$ cat src/rtl/reg_bank_arbiter_if.sv
// rtl/reg_bank_arbiter_if.sv - two write requesters, grants, busy and read port of the shared register bank
`timescale 1ns/1ps
interface reg_bank_arbiter_if #(
  parameter int WIDTH = 8,
  parameter int AW    = 2
);
  logic             req0;
  logic [AW-1:0]    addr0;
  logic [WIDTH-1:0] din0;
  logic             gnt0;
  logic             req1;
  logic [AW-1:0]    addr1;
  logic [WIDTH-1:0] din1;
  logic             gnt1;
  logic [AW-1:0]    raddr;
  logic [WIDTH-1:0] rdata;
  logic             busy;

  modport master (
    output req0, addr0, din0, req1, addr1, din1, raddr,
    input  gnt0, gnt1, rdata, busy
  );

  modport slave (
    input  req0, addr0, din0, req1, addr1, din1, raddr,
    output gnt0, gnt1, rdata, busy
  );
endinterface

$ cat src/rtl/reg_bank_arbiter.sv
// rtl/reg_bank_arbiter.sv - round-robin arbitration of one register-bank write port between two requesters
`timescale 1ns/1ps
module reg_bank_arbiter #(
  parameter int WIDTH = 8,
  parameter int DEPTH = 4,
  parameter int AW    = 2
) (
  input  logic              clk,
  input  logic              reset,
  reg_bank_arbiter_if.slave bus
);
  typedef enum logic [1:0] {IDLE, WRITE, ACK} state_t;

  state_t           state;
  logic             last;
  logic             gnt0_q;
  logic             gnt1_q;
  logic             busy_q;
  logic [AW-1:0]    cap_addr;
  logic [WIDTH-1:0] cap_data;
  logic [WIDTH-1:0] bank [DEPTH];
  logic             win1;

  // A tie goes to the requester that did not win the previous arbitration.
  assign win1 = bus.req1 & (~bus.req0 | ~last);

  always_ff @(posedge clk or posedge reset) begin
    if (reset) begin
      state    <= IDLE;
      last     <= 1'b1;
      gnt0_q   <= 1'b0;
      gnt1_q   <= 1'b0;
      busy_q   <= 1'b0;
      cap_addr <= '0;
      cap_data <= '0;
      for (int i = 0; i < DEPTH; i++) bank[i] <= '0;
    end else begin
      case (state)
        IDLE: begin
          if (bus.req0 | bus.req1) begin
            last     <= win1;
            cap_addr <= win1 ? bus.addr1 : bus.addr0;
            cap_data <= win1 ? bus.din1 : bus.din0;
            busy_q   <= 1'b1;
            state    <= WRITE;
          end
        end
        WRITE: begin
          bank[cap_addr] <= cap_data;
          gnt0_q         <= ~last;
          gnt1_q         <= last;
          state          <= ACK;
        end
        ACK: begin
          gnt0_q <= 1'b0;
          gnt1_q <= 1'b0;
          busy_q <= 1'b0;
          state  <= IDLE;
        end
        default: begin
          gnt0_q <= 1'b0;
          gnt1_q <= 1'b0;
          busy_q <= 1'b0;
          state  <= IDLE;
        end
      endcase
    end
  end

  assign bus.gnt0  = gnt0_q;
  assign bus.gnt1  = gnt1_q;
  assign bus.busy  = busy_q;
  assign bus.rdata = bank[bus.raddr];
endmodule

$ cat src/flat_wrapper.sv
// flat-port wrapper written by rule: the top's interface ports become plain ports
module reg_bank_arbiter_flat 
#(
  parameter int WIDTH = 8,
  parameter int DEPTH = 4,
  parameter int AW    = 2
)
  (clk, reset, bus_req0, bus_addr0, bus_din0, bus_req1, bus_addr1, bus_din1, bus_raddr, bus_gnt0, bus_gnt1, bus_rdata, bus_busy);
  reg_bank_arbiter_if #(.WIDTH(WIDTH), .AW(AW)) bus_i ();
  input  logic clk;
  input  logic reset;
  input wire logic [$bits(bus_i.req0)-1:0] bus_req0;
  input wire logic [$bits(bus_i.addr0)-1:0] bus_addr0;
  input wire logic [$bits(bus_i.din0)-1:0] bus_din0;
  input wire logic [$bits(bus_i.req1)-1:0] bus_req1;
  input wire logic [$bits(bus_i.addr1)-1:0] bus_addr1;
  input wire logic [$bits(bus_i.din1)-1:0] bus_din1;
  input wire logic [$bits(bus_i.raddr)-1:0] bus_raddr;
  output wire logic [$bits(bus_i.gnt0)-1:0] bus_gnt0;
  output wire logic [$bits(bus_i.gnt1)-1:0] bus_gnt1;
  output wire logic [$bits(bus_i.rdata)-1:0] bus_rdata;
  output wire logic [$bits(bus_i.busy)-1:0] bus_busy;
  assign bus_i.req0 = bus_req0;
  assign bus_i.addr0 = bus_addr0;
  assign bus_i.din0 = bus_din0;
  assign bus_i.req1 = bus_req1;
  assign bus_i.addr1 = bus_addr1;
  assign bus_i.din1 = bus_din1;
  assign bus_i.raddr = bus_raddr;
  assign bus_gnt0 = bus_i.gnt0;
  assign bus_gnt1 = bus_i.gnt1;
  assign bus_rdata = bus_i.rdata;
  assign bus_busy = bus_i.busy;
  reg_bank_arbiter #(.WIDTH(WIDTH), .DEPTH(DEPTH), .AW(AW)) u_core (.clk(clk), .reset(reset), .bus(bus_i));
endmodule
$ cat config.mk
export PLATFORM = ihp-sg13g2
export DESIGN_NAME = reg_bank_arbiter_flat
export DESIGN_NICKNAME = d
export VERILOG_FILES = /design/src/rtl/reg_bank_arbiter_if.sv /design/src/rtl/reg_bank_arbiter.sv /design/src/flat_wrapper.sv
export SDC_FILE = /design/constraint.sdc
export NUM_CORES = 1
export LEC_CHECK = 0
export BUFFER_PORTS_ARGS = -buffer_cell sg13g2_buf_2
export CORE_ASPECT_RATIO = 1.5
export CORE_MARGIN = 22
export CORE_UTILIZATION = 60
export DETAILED_ROUTE_END_ITERATION = 7
export PLACE_DENSITY = 0.95
export SETUP_SLACK_MARGIN = 0.5
export SYNTH_ARGS = -nofsm -noshare
export SYNTH_HDL_FRONTEND = slang
export SYNTH_SLANG_ARGS = --single-unit
$ cat constraint.sdc
create_clock -name clk -period 1.9 [get_ports clk]
set_clock_uncertainty 0.15 [all_clocks]
set_input_delay 0.19 -clock clk [delete_from_list [all_inputs] [get_ports clk]]
set_output_delay 0.19 -clock clk [all_outputs]
set_load 0.01 [all_outputs]
# Yosys cells after proc, flatten, opt, wreduce, memory -nomap -nowiden
# Index checks and enable logic that the tools add are counted.
[word_totals]
reg_bits = 48
output_inout_bits = 11
word_cells = 42
[classes]
eq_ne = 2
reduce_logical = 4
n_bitwise = 8
n_lt_le_gt_ge = 3
mux = 14
[ops]
columns = ["operator", "count"]
rows = [
  ["$bwmux 32", 1],
  ["$mux 8", 4],
  ["$bmux 8 s2", 1],
  ["$demux 8 s2", 1],
  ["$ge 3x3->1 const B", 2],
  ["$not 2->3", 2],
  ["$pmux 1 s2", 3],
  ["$mux 2", 2],
  ["$pmux 2 s2", 1],
  ["$reduce_and 2->1", 2],
  ["$lt 3x1->1 const B", 1],
  ["$not 1->1", 3],
  ["$eq 2x1->1 const B", 1],
  ["$logic_not 2->1", 1],
  ["$ne 2x1->1 const B", 1],
  ["$or 1x1->1", 2],
  ["$and 1x1->1", 1],
  ["$logic_and 1x1->1", 1],
  ["$mux 1", 1],
]

# Logic depth before layout (Yosys ltp)
# Gate-level depths: netlist of run 1.
[logic_depth]
ltp_word = 6
mapped_depth = 5
ltp_nobuf = 3

# Worst setup path after synthesis of run 1
# Ideal clock, no wire load.
[synth_timing]
path_type = "reg-to-reg"
from = "register u_core.state[0]"
to = "register u_core.bank[16] (netlist name)"
path_slack_ns = 0.739
setup_time_ns = 0.122
arrival_time_ns = 0.889
path_buffers = 0
synth_period_minus_slack_ns = 1.161
required_ns = 1.628
path_stages_with_launch = 4
path_cell_list = "dfrbpq_1 inv_8 nor4_2 mux2_1"
[synth_via]
elab_chain_len = 1
[synth_rtl]
columns = ["item", "line_no", "rtl"]
rows = [
  ["from (decl)", "reg_bank_arbiter.sv:14", "state_t state;"],
  ["from (signal assigned)", "reg_bank_arbiter.sv:29", "state <= IDLE;"],
  ["from (signal assigned)", "reg_bank_arbiter.sv:45", "state <= WRITE;"],
  ["from (signal assigned)", "reg_bank_arbiter.sv:52", "state <= ACK;"],
  ["$eq 2x1->1", "reg_bank_arbiter.sv:38", "case (state)"],
  ["to (signal, indexed assignment)", "reg_bank_arbiter.sv:49", "bank[cap_addr] <= cap_data;"],
  ["to (decl)", "reg_bank_arbiter.sv:21", "logic [WIDTH-1:0] bank [DEPTH];"],
]
# No other way between the ends.
# A chain may end at the register's enable or synchronous reset.

# Worst setup path in the final report of run 1
[layout_timing]
from = "register u_core.state[0]"
to = "register u_core.bank[27] (netlist name)"
# Same word-level chain as after synthesis.

==> impl_metrics.csv, run 1 <==
group,metric,value,unit
critical_path,r2r-start,"u_core.state[0]",
yosys,synth.ff_latch_count,48,
critical_path,path_cells,"inv_8 -> nor4_2 -> buf_1 -> mux2_1",
critical_path,arrival,1.22,ns
timing,period_minus_slack,1.27,ns
layout,instances_no_fill,240,
power_and_ir_drop,clkPwrFrac,10.2,%
floorplanning,dieWidth,111,um
layout,multi_input_area,0.00153,mm2
placed_design,dp.cells,219,
clocking,numCtsBuffers,9,
route,vias,1601,
critical_path,critPathMaxStageDelay,0.31,ns
placed_design,gp_congestion,0.561,
route,dr.pass1.iters,4,
route,drcViolationCount,0,
floorplanning,dieArea,0.0161,mm2
critical_path,ff2ff_path_depth,4,
route,wl_metal2,3790,um
global_routing,grt_pass1_vias,1641,
yosys,syn_area,0.00408,mm2
route,post_drt_wl_per_cell,28.7,um
critical_path,crit_required,1.86,ns
floorplanning,fp.dieH,145,um
timing,relSlewSlack,89.4,%
critical_path,slowest_stage,"dfrbpq_1",
route,routed-wl-metal4,283,um
power_and_ir_drop,power_density,745,mW/mm2
critical_path,startpoint,"u_core.state[0]",
status,status,"finished, final reports clean",
clocking,path_clk_slew,0.04,ns
timing,slew_violations,0,
clocking,clock_sinks,48,
global_routing,grt_use_total,6.31,%
critical_path,endpoint_kind,"flop",
route,routed_wl,6890,um
yosys,synth_area_per_cell,23.3,um2
job,drv_cap,0,
layout,final_cell_mix,"48 x dfrbpq_1, 36 x buf_2, 32 x mux2_1",
timing,post-route-period-util,66.7,%
yosys,synthMuxAreaShare,21.7,%
yosys,syn_nets,201,
placed_design,pre_cts_ws,0.545,ns
timing,hold_violations,0,
floorplanning,ios,37,
floorplanning,n_tap_cell,0,
power_and_ir_drop,power.internal,0.00277,W
layout,drive_gt1_share,22.1,%
placed_design,port-buffer-count,36,
critical_path,r2r_slack,0.63,ns
global_routing,grt_max_degree,9,
floorplanning,initial_core_util,61.7,%
layout,nNetsFinal,268,
timing,setup_viol,0,
global_routing,overflow,0,
layout,antenna_cells,0,
min_path,hold_path_class,"input port to asynchronous set/reset pin",
power_and_ir_drop,ir_drop,8140,uV
timing,fanout_violations,0,
route,via_per_inst,6.67,
critical_path,worstSetupStartpointType,"flop",
layout,seq_area,0.00235,mm2
yosys,ys_warn_count,1,
clocking,cts_tree,"done",
critical_path,path_class,"flop to flop",
global_routing,grt_pass1_wl,11000,um
power_and_ir_drop,cellLeakagePower,153,nW
layout,layout_commonest_cell,"dfrbpq_1",
critical_path,r2r_end,"u_core.bank[27]",
yosys,synthSimpleGateAreaFrac,6.32,%
power_and_ir_drop,netSwitchingFraction,22.3,%
layout,area_delta_synth_final,17.3,%
clocking,clk_path_buf_depth,2,
yosys,synth-xor-area-share,0,%
route,first_iter_violations,108,
clocking,clkLatencyLatePin,0.22,ns
yosys,synth_comb_area_leader,"multiplexers",
global_routing,grt_antenna_before_repair,0,
layout,fill_cells,253,
floorplanning,rows,26,
timing,hold_ws,0.0528,ns
timing,tightest_slew,0.265,ns
critical_path,crit_end,"u_core.bank[27]",
critical_path,crit_fanout,8,
placed_design,dpl.hpwl,5170,um
yosys,synth_compound_area_share,9.56,%
yosys,yosysSeqAreaShare,57.7,%
timing,finalWorstSetupSlack,0.632,ns
power_and_ir_drop,switchingPower,0.000795,W
yosys,synthCells,175,
clocking,cts_max_level,3,
power_and_ir_drop,p_seq_share,64.3,%
route,ant_nets,0,
clocking,ctsResizeCount,0,
timing,max_freq,0.789,GHz
timing,tns,0,ns
floorplanning,core,0.00660,mm2
power_and_ir_drop,comb_power_share,25.5,%
timing,rsz0062_at_grt,"false",
yosys,yosysUniqueCellTypes,22,
route,wl_metal3,2810,um
clocking,root_buffer,"buf_4",
power_and_ir_drop,total_power,0.00356,W
-- power by group through the flow --
stage               Sequential (W)  Clock, W  Combinational, W
global route               0.00234  0.000406          0.000995
CTS                        0.00229  0.000373          0.000896
finish                     0.00229  0.000364          0.000909
detailed placement         0.00231         0          0.000879
global placement           0.00229         0          0.000850
floorplan                  0.00223         0          0.000674
-- worst min-delay path by stage --
stage                     slack [ns]  cells past startpoint               to
after floorplan                 0.15                      2      u_core.last
after global placement          0.15                      2  u_core.bus.busy
after detailed placement        0.15                      2  u_core.bus.busy
after CTS                       0.04                      2  u_core.bank[26]
after global routing            0.04                      2  u_core.bank[26]
final                           0.05                      2  u_core.bank[26]
-- cell type report --
cell class	instances	share of cell area, %
clock buffers	9	2.73
inverters	16	2.12
multi-input cells	100	32.1
repair buffers	67	13.9
flip-flops and latches	48	49.2
-- stage by stage --
stage	utilization (%)	instance area [um2]
2_1_floorplan	-	4080
3_3_place_gp	67.4	4450
3_5_place_dp	67.4	4450
4_1_cts	71.8	4740
5_1_grt	72.4	4780
6_report	72.4	4780
-- sequential cells by signal, indices dropped and copies added, names as in the netlist --
name and flops:
u_core.bank 32, u_core.bus.busy 1, u_core.bus.gnt0 1, u_core.bus.gnt1 1
u_core.cap_addr 2, u_core.cap_data 8, u_core.last 1, u_core.state 2
-- metal layers --
| layer | global-route usage (%) | share of wire, % | up-vias |
|---|---|---|---|
| Metal3 | 8.93 | 41 | 48 |
| Metal1 | - | - | 820 |
| Metal2 | 16.9 | 55 | 733 |
| Metal5 | 0 | 0 | - |
| Metal4 | 0.381 | 4.1 | 0 |
-- critical path, delay by kind of cell, from the launching register on --
family	cells	cell delay (ns)
and+or+nand+nor	1	0.14
buffers and inverters	2	0.32
muxes	1	0.23
DFF	1	0.31
-- Yosys cell counts, drive strengths merged --
library cell | n | area, um2
and2 | 10 | 90.7
mux4 | 8 | 305
nor2b | 2 | 18.1
a21oi | 2 | 18.1
nand2b | 2 | 18.1
inv | 16 | 102
dfrbpq | 48 | 2350
buf | 11 | 90.7
nor2 | 1 | 7.26
mux2 | 32 | 581
a221oi | 10 | 145
nand3 | 1 | 9.07
or2 | 2 | 20.0
a22oi | 10 | 108
o21ai | 13 | 118
nand2 | 4 | 29.0
nor4 | 3 | 65.3
-- timing repair --
action | in CTS | in global routing
endpoints found under the setup margin | 0 | 16
setup buffers | 0 | 2
endpoints found under the hold margin | 10 | 0
hold buffers | 10 | 0
-- logic make-up after synthesis --
family / Yosys count
simple gates: 25
buf+inv: 27
flops: 48
compound gates: 35
mux: 40
Note: power is estimated with default switching activity, not from simulation.
==> run 2: changes to the inputs <==
- ABC_AREA: not set -> 1
- CORE_UTILIZATION: 60 -> 57
- PLACE_DENSITY: 0.95 -> 0.93
- clock period: 1.9 -> 1.2 ns (I/O delays scaled with it)
==> run 2 against run 1 <==
The flow now finishes with violations (hold timing). Via count grew 49%. Register-to-register slack got worse by 0.60 ns. Hold slack worse by 0.083 ns. Wire length increased by 50%. Flip-flop and latch count is the same. Fmax is 8.8% higher. Die area grew 7.2%. Clock power grew 86%. Sequential power increased by 54%. Final cell count is 60% higher. Sequential share of layout area decreased by 5.5 points.
==> impl_metrics.csv, run 2 <==
group,metric,value,unit
timing,setup_viol,0,
placed_design,port-buffer-count,36,
clocking,clk_path_buf_depth,2,
critical_path,cp_top_family,"simple AND/OR/NAND/NOR gates",
job,drv_cap,0,
yosys,synth_ff_type,"dfrbpq_1",
layout,fill_cells,273,
global_routing,overflow,0,
route,vias,2384,
timing,max_freq,0.858,GHz
floorplanning,n_tap_cell,0,
route,routed-wl-metal4,1100,um
layout,largest_reg_flops,32,
route,drcViolationCount,0,
placed_design,pre_cts_ws,0.0928,ns
yosys,syn_area,0.00431,mm2
yosys,synth.most_common_cell,"nand2_1",
timing,rsz0062_at_grt,"true",
min_path,hold_path_class,"input port to asynchronous set/reset pin",
layout,final_cell_mix,"56 x nand2_1, 53 x buf_1, 47 x buf_2",
timing,relSlewSlack,90.6,%
timing,tns,0,ns
yosys,syn_nets,301,
yosys,ys_warn_count,1,
yosys,yosys.area.top_type,"dfrbpq_1",
yosys,synth_area_per_cell,15.7,um2
critical_path,cp_num_buf_inv,3,
layout,antenna_cells,0,
layout,largest_registers,"u_core.bank x32, u_core.cap_data x8",
power_and_ir_drop,comb_power_share,31.7,%
route,via_per_inst,6.22,
floorplanning,fp.dieH,150,um
route,ant_nets,0,
critical_path,r2r_slack,0.03,ns
critical_path,r2r_end,"u_core.bank[2]",
critical_path,slowest_stage,"nand3_1",
critical_path,crit_fanout,5,
placed_design,place_area,0.00459,mm2
clocking,clkLatencyLatePin,0.22,ns
global_routing,top_usage_layer,"Metal2",
route,first_iter_violations,241,
timing,slew_violations,0,
critical_path,path_class,"flop to flop",
route,wl_metal2,5530,um
critical_path,critPathMaxStageDelay,0.21,ns
floorplanning,dieWidth,115,um
critical_path,crit_required,1.13,ns
floorplanning,ios,37,
power_and_ir_drop,p_seq_share,57.3,%
power_and_ir_drop,total_power,0.00614,W
yosys,synthTopCellsByArea,"dfrbpq_1 55%, nand2_1 14%, o21ai_1 7.4%",
layout,nNetsFinal,405,
route,post_drt_wl_per_cell,26.9,um
layout,layout_commonest_cell,"nand2_1",
route,wl_metal3,3640,um
layout,area_delta_synth_final,28.0,%
layout,seq_area,0.00241,mm2
power_and_ir_drop,ir_drop,14400,uV
clocking,cts_tree,"done",
floorplanning,rows,27,
clocking,root_buffer,"buf_4",
yosys,yosysSeqAreaShare,54.6,%
global_routing,globalRoutemetal4Util,0.169,%
layout,drive_gt1_share,39.7,%
global_routing,grt_use_total,7.96,%
clocking,path_clk_slew,0.05,ns
yosys,yosysUniqueCellTypes,16,
timing,tightest_slew,0.236,ns
status,violations,"hold timing",
route,dr.pass1.iters,4,
timing,period_minus_slack,1.17,ns
global_routing,grt_pass1_vias,2138,
critical_path,worstSetupStartpointType,"flop",
timing,hold_violations,8,
placed_design,dpl.hpwl,6230,um
status,status,"complete, but fails checks",
timing,fanout_violations,0,
power_and_ir_drop,clkPwrFrac,11.0,%
clocking,cts_max_level,3,
critical_path,r2r-start,"u_core.state[0]",
power_and_ir_drop,cellLeakagePower,156,nW
timing,post-route-period-util,97.1,%
critical_path,ff2ff_path_depth,6,
critical_path,endpoint_kind,"flop",
layout,multi_input_area,0.00159,mm2
clocking,numCtsBuffers,9,
layout,post-route-cell-area,0.00551,mm2
layout,top_register,"u_core.bank",
power_and_ir_drop,netSwitchingFraction,28.1,%
global_routing,metal2_usage,23.9,%
critical_path,arrival,1.10,ns
route,routed_wl,10300,um
yosys,synth_top_area_share,54.6,%
global_routing,grt_util_metal3,9.60,%
timing,finalWorstSetupSlack,0.0350,ns
floorplanning,initial_core_util,59.8,%
global_routing,grt_pass1_wl,14500,um
global_routing,grt_max_degree,9,
floorplanning,dieArea,0.0173,mm2
placed_design,gp_congestion,0.524,
critical_path,path_cells,"inv_4 -> nor2_2 -> nand3_1 -> buf_1 -> buf_2 -> o21ai_1",
power_and_ir_drop,switchingPower,0.00173,W
yosys,synthCells,275,
power_and_ir_drop,power.internal,0.00441,W
power_and_ir_drop,power_density,1110,mW/mm2
yosys,synth.ff_latch_count,48,
floorplanning,core,0.00720,mm2
timing,hold_ws,-0.0304,ns
yosys,yosys-top-cells-count,"82 x nand2_1, 48 x dfrbpq_1, 37 x inv_1",
global_routing,grt_antenna_before_repair,0,
clocking,clock_sinks,48,
==> run 2: cell types whose count changed after synthesis, moves of 8 or more <==
cell	delta
nand3_1	+23
inv_1	+23
a221oi_1	-10
mux4_1	-8
mux2_1	-32
a21oi_1	+15
o21ai_1	+22
and2_1	-10
nand2_1	+78
==> run 2: through the flow <==
step / utilization [%] / instances
5_1_grt: 76.5 / 383
3_3_place_gp: 63.7 / 321
6_report: 76.5 / 383
4_1_cts: 72.9 / 374
3_5_place_dp: 63.7 / 321
2_1_floorplan: - / 275
==> run 2: per-layer routing <==
layer	vias to the layer above	part of all wire, %
Metal3	168	35
Metal5	-	0.43
Metal1	1127	-
Metal4	6	11
Metal2	1083	54
==> run 2: layout make-up <==
| type | count | area share (%) |
|---|---|---|
| clock buffers | 15 | 3.16 |
| inverters | 39 | 4.51 |
| flip-flops and latches | 48 | 43.7 |
| multi-input cells | 171 | 28.8 |
| repair buffers | 110 | 19.8 |
==> run 2: cells by family after synthesis <==
group	synth area share [%]
AOI/OAI and AO/OA	13.0
and+or+nand+nor	20.1
buffers and inverters	12.4
DFF	54.6
==> run 2: worst max-delay path by stage <==
stage	from	end	slack, ns	cells past startpoint
floorplan	u_core.state[0]	u_core.bank[0]	0.30	6
global placement	u_core.state[1]	u_core.cap_data[3]	0.18	5
detailed placement	u_core.state[0]	u_core.bank[10]	0.09	6
CTS	u_core.state[0]	u_core.bank[16]	0.18	5
global route	u_core.state[0]	u_core.bank[2]	0.01	6
finish	u_core.state[0]	u_core.bank[2]	0.03	6
==> run 2: repair_timing <==
action                                  in CTS  in global routing
cloned                                       0                  0
endpoints found under the setup margin      58                 59
endpoints found under the hold margin       14                 10
setup buffers                               38                  9
resized for setup                           58                 41
pin swaps                                   25                 20
==> run 2: power by group through the flow <==
stage	clock network, W	logic [W]	registers, W
floorplan	0	0.00106	0.00333
global placement	0	0.00109	0.00339
detailed placement	0	0.00118	0.00343
CTS	0.000673	0.00156	0.00343
global route	0.000742	0.00212	0.00356
finish	0.000677	0.00194	0.00352
==> run 2: worst register-to-register path, delay by kind of cell (launching register included) <==
kind            cells  stage delay, ns
compound gates      1            0.12
flops               1            0.20
buf+inv             3            0.24
simple gates        2            0.33
==> run 3: changes to the inputs <==
- PLACE_DENSITY: 0.93 -> not set
- PLACE_DENSITY_LB_ADDON: not set -> 0.2
==> run 3 against run 2 <==
The flow still finishes with violations (hold timing). Register-to-register slack improved by 0.11 ns. Final area decreased by 1.8%. Power decreased by 5.7%. Critical endpoint is now u_core.bank[0].
==> impl_metrics.csv, run 3 (synthesized netlist as in run 2, its figures left out) <==
group,metric,value,unit
power_and_ir_drop,cellLeakagePower,147,nW
clocking,clk_path_buf_depth,2,
critical_path,worstSetupStartpointType,"flop",
route,drcViolationCount,0,
layout,final_cell_mix,"61 x nand2_1, 56 x buf_1, 47 x buf_2",
floorplanning,rows,27,
timing,finalWorstSetupSlack,0.141,ns
layout,nNetsFinal,403,
layout,top_register,"u_core.bank",
clocking,root_buffer,"buf_4",
layout,multi_input_area,0.00159,mm2
timing,relSlewSlack,90.9,%
power_and_ir_drop,ir_drop,25600,uV
route,routed_wl,8000,um
critical_path,slowest_stage,"dfrbpq_2",
placed_design,dpl.hpwl,5410,um
timing,setup_viol,0,
timing,tns,0,ns
clocking,clock_sinks,48,
global_routing,grt_pass1_wl,11800,um
layout,area_delta_synth_final,25.7,%
placed_design,pre_cts_ws,0.149,ns
timing,hold_violations,11,
timing,post-route-period-util,88.3,%
clocking,numCtsBuffers,9,
critical_path,endpoint_kind,"flop",
job,drv_cap,0,
critical_path,ff2ff_path_depth,6,
critical_path,r2r_end,"u_core.bank[0]",
global_routing,grt_use_total,6.24,%
clocking,path_clk_slew,0.05,ns
global_routing,grt_pass1_vias,1997,
route,vias,2090,
critical_path,critPathMaxStageDelay,0.20,ns
timing,max_freq,0.944,GHz
layout,drive_gt1_share,36.9,%
route,dr.pass1.iters,4,
status,violations,"hold timing",
critical_path,r2r-start,"u_core.state[0]",
floorplanning,initial_core_util,59.8,%
route,first_iter_violations,195,
floorplanning,n_tap_cell,0,
layout,largest_registers,"u_core.bank x32, u_core.cap_data x8",
timing,tightest_slew,0.229,ns
layout,seq_area,0.00240,mm2
layout,layout_commonest_cell,"nand2_1",
status,status,"complete, but fails checks",
critical_path,crit_required,1.16,ns
route,via_per_inst,5.47,
floorplanning,ios,37,
clocking,clkLatencyLatePin,0.22,ns
global_routing,grt_antenna_before_repair,0,
critical_path,arrival,1.02,ns
route,post_drt_wl_per_cell,20.9,um
power_and_ir_drop,power_density,1070,mW/mm2
floorplanning,core,0.00720,mm2
critical_path,cp_top_family,"simple AND/OR/NAND/NOR gates",
route,ant_nets,0,
critical_path,crit_fanout,8,
clocking,cts_max_level,3,
timing,fanout_violations,0,
timing,slew_violations,0,
layout,largest_reg_flops,32,
critical_path,path_class,"flop to flop",
placed_design,dp.cells,321,
layout,fill_cells,331,
floorplanning,dieArea,0.0173,mm2
min_path,hold_path_class,"input port to asynchronous set/reset pin",
timing,hold_ws,-0.0263,ns
floorplanning,fp.dieH,150,um
timing,rsz0062_at_grt,"true",
critical_path,cp_num_buf_inv,2,
critical_path,r2r_slack,0.14,ns
critical_path,path_cells,"inv_4 -> nor2_2 -> nand3_1 -> buf_2 -> nand2_1 -> o21ai_1",
global_routing,overflow,0,
clocking,cts_tree,"done",
global_routing,grt_max_degree,9,
floorplanning,dieWidth,115,um
layout,antenna_cells,0,
layout,instances_no_fill,382,
placed_design,port-buffer-count,36,
placed_design,gp_congestion,0.520,
timing,period_minus_slack,1.06,ns
run 3: cell types whose count changed in the layout (fill, tap and decap cells not counted):
cell / previous run / this run
nand2_1: 56 / 61
a21oi_2: 12 / 17
dfrbpq_2: 32 / 26
nand2_2: 26 / 21
buf_16: 1 / 0
nor2_1: 1 / 2
dfrbpq_1: 16 / 22
buf_1: 53 / 56
a21oi_1: 5 / 0
nor2_2: 3 / 2
buf_8: 7 / 4
run 3: where the power goes:
group | switching (W) | total [W] | internal, W
clock | 0.000335 | 0.000676 | 0.000341
sequential | 0.000279 | 0.00346 | 0.00319
combinational | 0.000889 | 0.00165 | 0.000758
run 3: area by class of cell:
class	count	share of cell area (%)
Timing Repair Buffer	108	18.3
Clock buffer	16	3.35
Inverter	39	4.59
Multi-Input combinational cell	171	29.4
Sequential cell	48	44.3
run 3: worst max path at each step:
stage | startpoint | endpoint | depth (start not counted)
2_1_floorplan | u_core.state[0] | u_core.bank[0] | 6
3_3_place_gp | u_core.state[1] | u_core.cap_data[5] | 5
3_5_place_dp | u_core.state[1] | u_core.cap_data[5] | 5
4_1_cts | u_core.state[0] | u_core.bank[1] | 5
5_1_grt | u_core.state[0] | u_core.bank[27] | 6
6_report | u_core.state[0] | u_core.bank[0] | 6
run 3: per-stage QoR:
step                power, W  cell area, um2  utilization [%]
finish               0.00579            5410             75.2
global route         0.00610            5410             75.2
CTS                  0.00557            5210             72.4
detailed placement   0.00457            4600             63.9
global placement     0.00451            4600             63.9
floorplan            0.00439            4520                -
run 3: metal layers:
metal	GRT usage (%)	wire length, um	vias up
Metal1	-	-	1126
Metal2	16.8	4650	911
Metal3	9.10	3130	53
Metal4	0	225	0
Metal5	0	0	-
run 3: repair_timing:
action,CTS,global route
setup buffers,31,14
endpoints found under the setup margin,58,59
gates resized for setup,52,30
pin swaps,26,18
hold endpoints to repair,13,9
